## src/rtl/sd_pkg.sv

```systemverilog
// Shared SD SPI-mode definitions: FSM states, frame constants, command indices
// and the serial CRC7 update step used by the command and data paths.
package sd_pkg;

    typedef enum logic [2:0] {
        ST_IDLE,
        ST_PRE,
        ST_FRAME,
        ST_CRC,
        ST_END
    } sd_state_e;

    localparam int          SD_FRAME_BITS = 48;
    localparam logic [6:0]  SD_CRC7_POLY  = 7'h09;

    localparam logic [5:0]  CMD0   = 6'd0;
    localparam logic [5:0]  CMD8   = 6'd8;
    localparam logic [5:0]  CMD17  = 6'd17;
    localparam logic [5:0]  CMD24  = 6'd24;
    localparam logic [5:0]  CMD55  = 6'd55;
    localparam logic [5:0]  ACMD41 = 6'd41;

    // One shift of x^7+x^3+1 with the incoming bit folded into the feedback.
    function automatic logic [6:0] crc7_step(input logic [6:0] crc, input logic b);
        logic fb;
        fb = crc[6] ^ b;
        return {crc[5:0], 1'b0} ^ (fb ? SD_CRC7_POLY : 7'h00);
    endfunction

endpackage

```

## src/rtl/sd_crc7.sv

```systemverilog
// Serial CRC7 accumulator. A clear and an enable in the same cycle restart the
// CRC from zero and absorb bit_in, so the first bit of a frame is never lost.
module sd_crc7
    import sd_pkg::*;
(
    input  logic       clk,
    input  logic       rst,
    input  logic       clr,
    input  logic       en,
    input  logic       bit_in,
    output logic [6:0] crc
);

    logic [6:0] r_crc;
    logic [6:0] w_base;

    assign w_base = clr ? 7'h00 : r_crc;

    always_ff @(posedge clk or posedge rst) begin
        if (rst) begin
            r_crc <= 7'h00;
        end else if (en) begin
            r_crc <= crc7_step(w_base, bit_in);
        end else if (clr) begin
            r_crc <= 7'h00;
        end
    end

    assign crc = r_crc;

endmodule

```

## src/rtl/sd_cmd_tx.sv

```systemverilog
// SPI-mode SD command transmitter: sends {01, index, arg, CRC7, 1} MSB-first on
// DI after PRE_BITS idle-high cycles, generating the CRC7 as bits go out.
module sd_cmd_tx
    import sd_pkg::*;
#(
    parameter int PRE_BITS = 8
) (
    input  logic        clk,
    input  logic        rst,
    input  logic        start,
    input  logic [5:0]  cmd,
    input  logic [31:0] arg,
    output logic        DI,
    output logic        busy,
    output logic        done,
    output logic [5:0]  cmd_sent
);

    localparam logic [5:0] PRE_LOAD = (PRE_BITS > 0) ? 6'(PRE_BITS - 1) : 6'd0;

    sd_state_e   r_state, w_state_nx;
    logic [39:0] r_sr, w_sr_nx;
    logic [5:0]  r_cnt, w_cnt_nx;
    logic        r_di, w_di_nx;
    logic        r_done, w_done_nx;
    logic [5:0]  r_cmd_sent, w_cmd_sent_nx;

    logic        w_crc_clr;
    logic        w_crc_en;
    logic        w_crc_bit;
    logic [6:0]  w_crc;
    logic [39:0] w_frame;
    logic [2:0]  w_crc_idx;

    assign w_frame   = {2'b01, cmd, arg};
    assign w_crc_idx = r_cnt[2:0] - 3'd1;

    sd_crc7 u_crc7 (
        .clk    (clk),
        .rst    (rst),
        .clr    (w_crc_clr),
        .en     (w_crc_en),
        .bit_in (w_crc_bit),
        .crc    (w_crc)
    );

    always_ff @(posedge clk or posedge rst) begin
        if (rst) begin
            r_state    <= ST_IDLE;
            r_sr       <= '0;
            r_cnt      <= '0;
            r_di       <= 1'b1;
            r_done     <= 1'b0;
            r_cmd_sent <= '0;
        end else begin
            r_state    <= w_state_nx;
            r_sr       <= w_sr_nx;
            r_cnt      <= w_cnt_nx;
            r_di       <= w_di_nx;
            r_done     <= w_done_nx;
            r_cmd_sent <= w_cmd_sent_nx;
        end
    end

    // The state names what DI shows after the edge; r_cnt counts bits still to go.
    always_comb begin
        w_state_nx    = r_state;
        w_sr_nx       = r_sr;
        w_cnt_nx      = r_cnt;
        w_di_nx       = 1'b1;
        w_done_nx     = 1'b0;
        w_cmd_sent_nx = r_cmd_sent;
        w_crc_clr     = 1'b0;
        w_crc_en      = 1'b0;
        w_crc_bit     = 1'b0;

        unique case (r_state)
            ST_IDLE: begin
                if (start) begin
                    w_cmd_sent_nx = cmd;
                    w_crc_clr     = 1'b1;
                    if (PRE_BITS == 0) begin
                        w_state_nx = ST_FRAME;
                        w_di_nx    = w_frame[39];
                        w_sr_nx    = {w_frame[38:0], 1'b0};
                        w_crc_en   = 1'b1;
                        w_crc_bit  = w_frame[39];
                        w_cnt_nx   = 6'd39;
                    end else begin
                        w_state_nx = ST_PRE;
                        w_sr_nx    = w_frame;
                        w_cnt_nx   = PRE_LOAD;
                    end
                end
            end
            ST_PRE: begin
                if (r_cnt == 6'd0) begin
                    w_state_nx = ST_FRAME;
                    w_di_nx    = r_sr[39];
                    w_sr_nx    = {r_sr[38:0], 1'b0};
                    w_crc_en   = 1'b1;
                    w_crc_bit  = r_sr[39];
                    w_cnt_nx   = 6'd39;
                end else begin
                    w_cnt_nx = r_cnt - 6'd1;
                end
            end
            ST_FRAME: begin
                if (r_cnt == 6'd0) begin
                    // CRC is complete here and stays frozen while it is shifted out.
                    w_state_nx = ST_CRC;
                    w_di_nx    = w_crc[6];
                    w_cnt_nx   = 6'd6;
                end else begin
                    w_di_nx   = r_sr[39];
                    w_sr_nx   = {r_sr[38:0], 1'b0};
                    w_crc_en  = 1'b1;
                    w_crc_bit = r_sr[39];
                    w_cnt_nx  = r_cnt - 6'd1;
                end
            end
            ST_CRC: begin
                if (r_cnt == 6'd0) begin
                    w_state_nx = ST_END;
                end else begin
                    w_di_nx  = w_crc[w_crc_idx];
                    w_cnt_nx = r_cnt - 6'd1;
                end
            end
            ST_END: begin
                w_state_nx = ST_IDLE;
                w_done_nx  = 1'b1;
            end
            default: begin
                w_state_nx = ST_IDLE;
            end
        endcase
    end

    assign DI       = r_di;
    assign busy     = (r_state != ST_IDLE);
    assign done     = r_done;
    assign cmd_sent = r_cmd_sent;

endmodule

```

## config.mk

```make
export PLATFORM = asap7
export DESIGN_NAME = sd_cmd_tx
export DESIGN_NICKNAME = d
export VERILOG_FILES = /design/src/rtl/sd_pkg.sv /design/src/rtl/sd_crc7.sv /design/src/rtl/sd_cmd_tx.sv
export SDC_FILE = /design/constraint.sdc
export NUM_CORES = 1
export LEC_CHECK = 0
export BUFFER_PORTS_ARGS = -buffer_cell BUFx2_ASAP7_75t_R
export CORE_MARGIN = 1.2
export CORE_UTILIZATION = 37
export CORNER = BC
export CTS_CLUSTER_SIZE = 28
export DETAILED_ROUTE_END_ITERATION = 8
export PLACE_DENSITY = 0.62
export SETUP_SLACK_MARGIN = 20.0
export SLEW_MARGIN = 20
export SYNTH_ARGS = -nofsm -noshare
export SYNTH_HDL_FRONTEND = slang
export SYNTH_SLANG_ARGS = --single-unit
```

## constraint.sdc

```tcl
# times in ps, capacitances in fF
create_clock -name clk -period 280 [get_ports clk]
set_input_delay 0 -clock clk [delete_from_list [all_inputs] [get_ports clk]]
set_output_delay 0 -clock clk [all_outputs]
set_load 3 [all_outputs]
```

==> results.txt, run 1 <==
The run finished with clean final reports. Data on the critical path arrives at its endpoint at 265 ps. The total number of clock tree sinks is 64. The share of the synthesized netlist area taken by xor and xnor gates came out at 0.767%.

The launching point of the worst reg2reg path is r_state[0]. Data on the critical path is required at its endpoint by 312 ps. The number of nets in the layout is 679. After Yosys synthesis, full adders, half adders and majority gates account for 0% of the synthesized area. The final hold violation count came out at 0. The number of search-and-repair iterations in the first detailed-routing pass is 4. The DRC violation count after routing is 0. The max-slew violation count is 0. The placed wire-length estimate after detailed placement came out at around 800 µm.

By area, the combinational part of the netlist is dominated by compound AO/OA/AOI/OAI gates. The worst path needs 232 ps of the cycle, external delays included. The simple-gate portion of the synthesized area is 12.6%. In this run the mean area of a mapped cell was 0.146 µm². Pin placement for this block handled 50 I/O pins. The horizontal die dimension is 15.4 µm.

The worst relative slew slack is between 50% and 60%. In this run, post-CTS hold repair placed 108 buffers. The overall die height is ~15 µm. The worst setup path is launched from a flip-flop. The final-layout setup total negative slack came out at 0 ps.

The worst hold path belongs to the class in2reg. In this run the critical register-to-register path is captured at r_sr[32]. The core outline area is roughly 160 µm².

The critical path is of the reg2reg type. The sequential area share after synthesis came out at 38.7%. The maximum number of pins on one net before global-route repair came out at 44. The wire length of the first global-routing pass is 2180 µm.

The total number of placement rows is 47. The most common cell after layout, fill and taps aside is BUFx2. The overflow left after global routing is 0.

The number of diodes came out at 0. Setup violations remaining at the end of the flow were counted as 0. The total power density per cell area came out at 27600 nW/µm².

The maximum fanout along the worst path is 20. The fraction of layout cells with a size suffix above 1 is 41.8%. After detailed routing, the average wire length per cell comes to 1.76 µm. The count of routing violations after the opening detailed-route iteration came out at 156. Among all stages on the critical path, the largest delay is contributed by DFFASRHQNx1.

The routed wire length is 1290 µm. The global placer's final weighted congestion is 0.557. The critical path goes through INVx1, OA211x2, BUFx6f, OA31x2, AOI21x1. The tree is rooted in a BUFx4. The clock input transition at the sequential cells of the worst setup and hold paths came out at 16 ps.

The max-capacitance violation count is 0. The synthesized flop and latch total is 64. The worst reg-to-reg path cell count came out at 5. TritonCTS created 9 clock buffers. CTS built an H-tree with a depth of 3. The later pin in the worst-skew pair is clocked with a latency of 46 ps.

The critical path starts at r_state[0]. The share of synthesized registers carrying an async set or reset came out at 100%. The clock passes through at most 2 buffers. The instance count of the mapped netlist is 431.

The count of yosys warnings during synthesis is 1. The final core utilization is between 40 and 50%. Global routing consumed, over all layers together, 6.81% of the routing resources. The largest voltage drop on the vdd net is between 6 and 7 mV. The starting density of the core is 38.1%. The number of global-route vias before repair is about 4600. In this design, the stage delay of the slowest critical-path cell is 72 ps. Counting the fill cells in the layout gives 810.

In the layout the commonest cells are BUFx2 (158), INVx1 (65), DFFASRHQNx1 (64), TIEHIx1 (64). The count of buffers added on input and output ports is 49. TritonCTS built the clock tree. The total standard cell area after synthesis came out at around 63 µm².

Between clock sinks in the finished design, the worst skew comes to 2.81 ps. The post-route clock period utilization came out at 83.0%. The worst setup path is captured at a flip-flop. The number of different library cells used by synthesis comes to 34. Post-CTS timing repair inserted 0 buffers for setup. In this run the static leakage power is 0.0415 µW. Setup repair after global routing left no endpoint under its margin. The number of resized instances in the post-cts repair step is 0. The floorplan step defined a die boundary enclosing around 240 µm². The per-cell via count in the routed design came out at 6.47.

The most used flip-flop cell after synthesis is DFFASRHQNx1. The complex-gate fraction of the synthesized area came out at around 37%. The worst reg-to-reg setup slack is about 48 ps. Summing over every cut layer, the via total after detailed routing is ~4800. The detail route stage leaves a number of antenna-violating nets equal to 0.

The area growth from synthesis to layout is 26.6%. At the pin with the least slew margin, the transition time is 151 ps. The most critical setup path has its endpoint at r_sr[32]. Static timing analysis puts the maximum clock frequency at 4300 MHz.
[per-layer routing]
metal | vias to the layer above | wire length (µm) | track usage, %
M4 | 32 | 89 | 1.46
M5 | 2 | 35 | 2.23
M1 | 1838 | - | -
M7 | - | 0 | 0
M2 | 2651 | 519 | 15.5
M3 | 235 | 648 | 13.8
M6 | 0 | 1 | 0
[synthesized netlist by cell type (all sizes together) (3+ instances only)]
library cell | instances | area, µm²
AND3 | 43 | 3.76
INV | 66 | 2.89
BUF | 44 | 3.89
OA31 | 41 | 8.97
DFFASRHQN | 64 | 24.3
NOR2 | 4 | 0.350
OA211 | 6 | 0.700
OAI21 | 5 | 0.583
AO21 | 44 | 3.86
OR3 | 8 | 0.700
AND4 | 3 | 0.306
OA21 | 11 | 1.12
AOI211 | 11 | 1.92
AND2 | 8 | 0.700
AO32 | 3 | 0.350
AOI21 | 39 | 4.55
NAND2 | 15 | 1.31
[metrics by stage]
stage	hold WS, ps	cell area (µm²)	power, µW	std cells	worst slack, ps
2_1_floorplan	3.92	65.5	1810	494	65.4
4_1_cts	0.0651	79.4	2200	734	50.8
5_1_grt	0.101	79.4	2270	735	44.0
3_3_place_gp	17.7	69.8	1890	612	56.1
3_5_place_dp	17.5	69.8	1910	612	54.8
6_report	1.17	79.4	2190	735	47.6
[state kept, by name (all words and copies together) (netlist names)]
signal,cells
DI,1
done,1
u_crc7.crc,7
r_cnt,6
r_sr,40
r_state,3
cmd_sent,6
[worst min-delay path by stage]
| stage | from | to | depth (start not counted) |
|---|---|---|---|
| after global routing | arg[13] | r_sr[13] | 6 |
| final | arg[28] | r_sr[28] | 6 |
| after detailed placement | arg[0] | r_sr[0] | 3 |
| after global placement | arg[0] | r_sr[0] | 3 |
| after CTS | cmd[5] | cmd_sent[5] | 6 |
| after floorplan | arg[0] | r_sr[0] | 2 |
[cell type report]
| cell class | instances | area [µm²] | area share [%] |
|---|---|---|---|
| Multi-Input combinational cell | 256 | 31.7 | 39.8 |
| Sequential cell | 64 | 24.3 | 30.5 |
| Timing Repair Buffer | 177 | 13.4 | 16.9 |
| Inverter | 66 | 2.90 | 3.65 |
| Tie cell | 64 | 2.80 | 3.52 |
| Tap cell | 94 | 2.74 | 3.45 |
| Clock buffer | 12 | 1.50 | 1.89 |
| Clock inverter | 2 | 0.160 | 0.202 |
[power breakdown]
part	total, µW	internal, µW	switching, µW
Sequential	691	577	113
Combinational	1240	558	684
Clock	261	136	125
[critical path: cells and delay by family, from the launching register on]
| family | cells | cell delay [ps] |
|---|---|---|
| AO/OA/AOI/OAI | 3 | 85 |
| buffers and inverters | 2 | 54 |
| flip-flops | 1 | 72 |
[cells by family after synthesis]
group,count (synthesis)
AOI/OAI and AO/OA,167
buffers and inverters,110
and+or+nand+nor,86
DFF,64
xor gates and xnor gates,3
other,1
Power figures use the tool's default switching activity.
==> run 2: changes to the inputs <==
--- a/config.mk
+++ b/config.mk
@@ -5,13 +5,14 @@
 export SDC_FILE = /design/constraint.sdc
 export NUM_CORES = 1
 export LEC_CHECK = 0
+export ABC_AREA = 1
 export BUFFER_PORTS_ARGS = -buffer_cell BUFx2_ASAP7_75t_R
 export CORE_MARGIN = 1.2
 export CORE_UTILIZATION = 37
 export CORNER = BC
 export CTS_CLUSTER_SIZE = 28
 export DETAILED_ROUTE_END_ITERATION = 8
-export PLACE_DENSITY = 0.62
+export PLACE_DENSITY = 0.65
 export SETUP_SLACK_MARGIN = 20.0
 export SLEW_MARGIN = 20
 export SYNTH_ARGS = -nofsm -noshare
==> constraint.sdc (replaced) <==
# times in ps, capacitances in fF
create_clock -name clk -period 197 [get_ports clk]
set_input_delay 0 -clock clk [delete_from_list [all_inputs] [get_ports clk]]
set_output_delay 0 -clock clk [all_outputs]
set_load 3 [all_outputs]
==> results.txt, run 2 <==
The flow ran to the end, but the final reports show violations. The checks that failed: negative setup slack. The most used standard cell by instance count after synthesis is DFFASRHQNx1. 50 I/O pins were placed. The area of the die came out at 209 µm².

The switching part of the total power is 42.2%. The combinational share of power is 65.7%. The H-tree was split into 3 levels. The endpoint type of the worst setup path is a flip-flop. The max-capacitance violation count came out at 0.

The per-cell via count in the routed design is about 5.6. STA puts the critical path data required time at 230 ps. The max-slew violation count was 0. The maximum count of clock buffers along a single path is 2. STA classifies the critical path startpoint as a flip-flop. The library cell used most frequently in the layout, excluding fill and tap cells, is BUFx2. Based on the critical path, the design can be clocked at up to 4880 MHz.

The slew at the pin closest to its max-slew limit is 103 ps. The overall die height is 14.5 µm. The fraction of layout cells with a size suffix above 1 came out at about 40%. Headroom to the max-slew limit came out at around two thirds. The final layout contains approximately 690 nets. The clock network burns 9.5% of the power. Summed over all nets, wire length on M4 after detailed routing comes to 64 µm. The starting density of the core came out at between 30 and 40%. The clock root buffer master is BUFx4. The detailed router put a total of about 400 µm of wire on M2. The overflow left after global routing came out at 0. For this run, the number of standard cells in the final layout without fillers is 745. Setup repair after global routing could not meet its margin everywhere. The share of synthesized registers carrying an async set or reset is 100%. The post-route worst setup slack came out at -7.75 ps. The count of unique library cells instantiated by Yosys is 27.

The routed length per instance came out at 1.45 µm. The total leakage power is around 0.041 µW. The internal power of the cells totals 2240 µW. The area growth from synthesis to final layout is 42.8%. Among the stages of the critical path, the cell type that occurs most often is BUFx6f. The final non-filler cell area is 77.0 µm². In this run the remaining antenna-violating nets after routing total 0.

The flip-flop count of the largest register after layout is 40. After synthesis the netlist holds a flip-flop and latch count of 64. The total of endpoints with negative setup slack in the final report is 45.

The final hold violation count was 0. By area the synthesized netlist is led by DFFASRHQNx1 (45%), AO21x1 (9.6%), NOR2x1 (9.3%). The floorplan step set the die width to 14.5 µm. The post-route clock period utilization came out at 104%. Summing the sequential cell areas from Yosys gives 45.0% of the chip area. The routed layout has 4197 vias. The number of global-route vias before repair was 4103. The wire length of the first global-routing pass is 1830 µm. The total power density per cell area came out at 50300 nW/µm². Traced cell by cell, the critical path runs through BUFx6f, BUFx6f, NAND3x2, INVx2, NOR2x2, AOI221x1, BUFx6f, BUFx6f, NAND2x1, OA21x2.

The data arrival time at the worst-slack endpoint is about 240 ps. Sorting the synthesized cells by how often they occur yields DFFASRHQNx1 (64), AO21x1 (59), NOR2x1 (57), NAND2x1 (56), INVx1 (48). The placed instance area came out at 66.7 µm². The clock skew after layout is 2.77 ps. In the routed design, unresolved DRC markers number 0.

In the layout the commonest cells are BUFx2 (133), DFFASRHQNx1 (64), TIEHIx1 (64), AO21x1 (58). Of all cell types, the one taking the most synthesized area is DFFASRHQNx1. The routed wire length is 1080 µm.

On the critical path the largest part of the delay comes from buffers and inverters. For this design, the slowest cell found on the critical path is DFFASRHQNx1. The total number of placement rows is 44.

The number of placed instances with taps included came out at 631. For this run, the number of Yosys warnings is 1. The placed wire-length estimate after detailed placement came out at roughly 760 µm.

For the worst-skew pair, the clock arrives at the later sink with an insertion delay of approximately 46 ps. The core outline area came out at 142 µm². 0 antenna diodes ended up in the layout.

Together, buffers and inverters on the worst path number 5. For this design the total switching power over the nets is 1630 µW. The relative contribution of sequential cells to total power came out at 24.8%. The total number of clock tree sinks came out at 64. Of all nets on the critical path, the largest fanout is 13. The worst setup path is of the reg2reg kind.

TritonCTS built the clock tree. Summed over all nets, wire length on M3 after detailed routing comes to 558 µm. In this run, the number of DRC markers left after iteration 0 of detailed routing was 93. The biggest cell delay along the critical path is roughly 43 ps.

The first TritonRoute pass finished after 3 iterations. In this run the worst hold path is classified as in2reg. The maximum number of pins on one net before global-route repair came out at 30.

The global placer's final weighted congestion came out at ~0.52. The instance count of the mapped netlist came out at 400. Among all flip-flop cells after synthesis, the most frequent one is DFFASRHQNx1. The largest voltage drop on the vdd net is 11.6 mV. The total standard cell area after synthesis is about 54 µm².

More flip-flops sit in one register than any other, and that register is r_sr. The clock input transition at the sequential cells of the worst setup and hold paths came out at 15 ps. The top cell type's share of synthesized area came out at 45.0%. The clock buffer count from CTS came out at 9. For this run, the total global-route usage over all layers was measured as 6.70%. The number of buffer cells added on primary ports came out at slightly below 50.

The synthesized area per cell came out at 0.135 µm². The smallest clock period supported by the final layout is computed as 205 ps.
run 2: cell types whose count changed in the layout (fill, tap and decap cells not counted), sizes merged, moves of 28 or more:
| cell | before | now |
|---|---|---|
| AOI21 | 39 | 9 |
| NOR2 | 4 | 58 |
| OAI21 | 5 | 33 |
| NAND2 | 15 | 58 |
| AND3 | 43 | 13 |
| OA31 | 41 | 0 |
run 2: worst paths after layout:
check                      startpoint     endpoint  slack (ps)  cells past startpoint
min reg2reg                  r_cnt[5]     r_cnt[5]          47                      2
max                        r_state[2]     r_sr[32]          -8                     10
max reg2reg                r_state[2]     r_sr[32]          -8                     10
min in group asynchronous         rst     r_sr[19]          11                      5
min                           arg[12]     r_sr[12]           3                      6
max in group asynchronous         rst  cmd_sent[5]         121                      6
run 2: what timing repair did:
action | CTS | global route
resized for setup | 16 | 9
pin swaps | 9 | 9
endpoints found under the setup margin | 59 | 60
hold endpoints to repair | 75 | 0
setup buffers | 10 | 7
hold buffers | 82 | 0
run 2: metal layers:
layer / vias to the layer above / share of wire [%] / track usage [%]
M2: 2274 / 38 / 14.6
M1: 1715 / - / -
M7: - / 0 / 0
M4: 43 / 5.9 / 1.48
M5: 0 / 4.3 / 3.00
M6: 0 / 0 / 0
M3: 165 / 52 / 13.7
run 2: cell families after synthesis:
logic type / share of synthesized area, %
simple gates: 24.0
compound gates: 22.3
buf+inv: 7.71
xor+xnor: 0.893
flops: 45.0
other cells: 0.0811
run 2: worst min-delay path, cell delays in order:
cell and delay (ps):
BUFx2 10, BUFx2 12, BUFx2 12, NAND2x1 8, OAI21x1 5, AO21x1 13
run 2: power groups by stage:
stage / Sequential [µW] / Combinational, µW / Clock, µW
floorplan: 962 / 1880 / 0
global placement: 973 / 2330 / 0
detailed placement: 975 / 2350 / 0
CTS: 960 / 2490 / 375
global route: 971 / 2660 / 392
finish: 960 / 2540 / 368
run 2: layout make-up:
| class | instances | area [µm²] |
|---|---|---|
| Sequential cell | 64 | 24.3 |
| Clock inverter | 2 | 0.146 |
| Tie cell | 64 | 2.80 |
| Fill cell | 721 | 65.5 |
| Multi-Input combinational cell | 264 | 26.2 |
| Timing Repair Buffer | 201 | 17.2 |
| Clock buffer | 13 | 1.53 |
| Tap cell | 88 | 2.57 |
| Inverter | 49 | 2.30 |
run 2: metrics by stage:
stage               total power, µW  TNS (ps)  hold slack [ps]  setup WS, ps  util [%]
global placement               3300     -58.3             26.6         -3.17      46.9
finish                         3870      -213             3.06         -7.75      54.0
CTS                            3830      -153            0.701         -6.34      53.4
global route                   4020      -504             1.47         -14.5      54.0
floorplan                      2850     -1028             11.8         -29.4         -
detailed placement             3320      -198             26.4         -7.49      46.9
==> run 3: changes to the inputs <==
==> constraint.sdc (replaced) <==
# times in ps, capacitances in fF
create_clock -name clk -period 197 [get_ports clk]
set_input_delay 49.25 -clock clk [delete_from_list [all_inputs] [get_ports clk]]
set_output_delay 49.25 -clock clk [all_outputs]
set_load 3 [all_outputs]
==> results.txt, run 3 (same netlist as run 2, synthesis figures left out) <==
The run finished, with violations left. The checks that failed: negative setup slack. After detailed routing, the average wire length per cell comes to 1.55 µm. The latest clock arrival within the worst-skew pair is 46 ps. The total power density per cell area is about 55000 nW/µm². After layout, the worst setup slack is -16.4 ps. The critical path starts at r_state[2].

The number of vias after detailed routing is 3899. The largest voltage drop on the vdd net came out at roughly 15 mV. Once detailed placement completed, the half-perimeter wirelength came to 745 µm. The M3 track demand over resource in global routing is 12.5%. The starting density of the core is 37.8%. Port buffering added 49 buffers.

The post-route clock period utilization came out at 108%. The required time reported for the critical path endpoint came out at 230 ps. The fraction of layout cells with a size suffix above 1 is 37.2%.

The core outline area came out at 142 µm². The global-route total usage across every layer came out at 6.24%. The register name with the most flops is r_sr. The critical path is of the reg2reg type. The overflow left after global routing came out at 0. The final hold violation count is 0. In this run the horizontal extent of the chip is 14.5 µm. The M4 track demand over resource in global routing is 1.28%. The total of endpoints with negative setup slack in the final report is 48. The highest achievable clock rate is around 4700 MHz. The max-slew violation count is 0.

The fraction of M2 tracks used by global routing is 14.0%. The net count of the finished layout is 617. For this design, the slowest cell found on the critical path is DFFASRHQNx1.

The data arrival time at the worst-slack endpoint is 246 ps. The minimum clock period after layout is between 200 and 250 ps. The clock skew after layout came out at 2.94 ps. The dominant delay contributor by cell family on the critical path is buffers and inverters. The wire length of the first global-routing pass came out at 1740 µm. The count of routing violations after the opening detailed-route iteration came out at 87. The number of diodes is 0. In this run the deepest clock path goes through 2 buffers. The number of buffers and inverters on the critical path is 3. Traced cell by cell, the critical path runs through NAND2x1, NOR2x1, BUFx3, NAND2x2, AOI221x1, BUFx6f, BUFx12f, NAND2x2, OA21x2. Setup repair after global routing could not meet its margin everywhere. In this run the number of H-tree levels came out at 3. The tool flagged a number of max-cap violations equal to 0. The die covers 209 µm².

In this run the tightest slew margin relative to its limit is between 80 and 90%. Among the stages of the critical path, the cell type that occurs most often is NAND2x2. The slew at the pin closest to its max-slew limit is 53.5 ps.

The clock input transition at the sequential cells of the worst setup and hold paths is 16 ps. After floorplanning, the core was divided into 44 placement rows. In this run the worst hold path is classified as in2async. Before antenna repair, the detailed router went through 4 iterations. At the end of the flow the core is filled with cells to between 50% and 60%. M2 is the most crowded layer. The total number of clock tree sinks is 64.

The maximum number of pins on one net before global-route repair came out at 28. Summed over all failing endpoints, the final setup total negative slack is -541 ps. In the layout the commonest cells are DFFASRHQNx1 (64), TIEHIx1 (64), AO21x1 (58), BUFx2 (49), NAND2x1 (44). The cell sitting at the root of the clock tree is a BUFx4. The biggest cell delay along the critical path is 53 ps.

The register with the most flip-flops in the layout has 40 of them. The layout has 740 filler cells. The clock buffer count from CTS came out at 9. In this run the worst path has a maximum fanout of 8. After detailed routing, the number of remaining DRC violations is 0. The worst setup path is launched from a flip-flop. The I/O pin total came out at 50. The analysis attributes to cell leakage a power of 0.0398 µW. TritonCTS built the clock tree. The global placer's final weighted congestion is 0.555. Using the TritonRoute via totals, the vias-per-cell ratio works out to 5.83. The post-route antenna net violation count is 0. The routed wire length is 1040 µm. The number of global-route vias before repair is 3847. The area growth from synthesis to layout is 36.8%.

The die is 14.5 µm tall. In this run the critical register-to-register path is launched from r_state[2]. STA classifies the critical path endpoint as a flip-flop.
run 3: changes by cell type in the layout (fill, tap and decap cells not counted), moves of 9 or more:
cell,delta
NAND2x2,+9
NAND2x1,-9
NOR2x1,-13
NOR2x2,+13
BUFx2,-84
run 3: area by class of cell:
type,instances,area [µm²],area share [%]
Clock buffer,12,1.44,1.96
Clock inverter,4,0.321,0.435
Inverter,49,2.43,3.30
Multi-Input combinational cell,264,27.6,37.5
Sequential cell,64,24.3,32.9
Tap cell,88,2.57,3.48
Tie cell,64,2.80,3.80
Timing Repair Buffer,124,12.3,16.6
run 3: metal layers:
| metal | wire, µm | vias to the layer above |
|---|---|---|
| M3 | 521 | 179 |
| M6 | 0 | 0 |
| M2 | 404 | 2120 |
| M1 | - | 1561 |
| M7 | 0 | - |
| M5 | 48 | 0 |
| M4 | 61 | 39 |
run 3: through the flow:
step           cell area [µm²]  setup WS [ps]  total power (µW)  hold WS [ps]  instances
3_3_place_gp              66.3          -6.97              3210          44.7        626
5_1_grt                   73.7          -22.1              4220          11.4        669
2_1_floorplan             57.1          -29.4              2850          42.3        463
3_5_place_dp              66.3          -10.4              3230          47.1        626
4_1_cts                   72.8          -14.8              4020          11.6        665
6_report                  73.7          -16.4              4070          13.3        669
run 3: worst paths after layout:
| path | endpoint | slack [ps] | cells after the start |
|---|---|---|---|
| max in group asynchronous | r_sr[6] | 135 | 3 |
| hold reg to reg | cmd_sent[0] | 47 | 2 |
| setup reg to reg | r_sr[35] | -16 | 9 |
| min in group clk | r_sr[22] | 28 | 4 |
| hold / removal | r_sr[14] | 13 | 2 |
| setup / recovery | r_sr[35] | -16 | 9 |
run 3: repair_timing:
| item | in CTS | in global routing |
|---|---|---|
| endpoints found under the setup margin | 56 | 62 |
| gates cloned | 4 | 1 |
| hold buffers | 0 | 0 |
| setup buffers | 19 | 3 |
| resized for setup | 60 | 16 |
| pin swaps | 36 | 9 |
run 3: report_power, final:
part / switching (µW) / internal [µW] / total [µW]
registers: 171 / 801 / 973
clock network: 184 / 188 / 372
logic: 1400 / 1330 / 2730
total: 1750 / 2320 / 4070
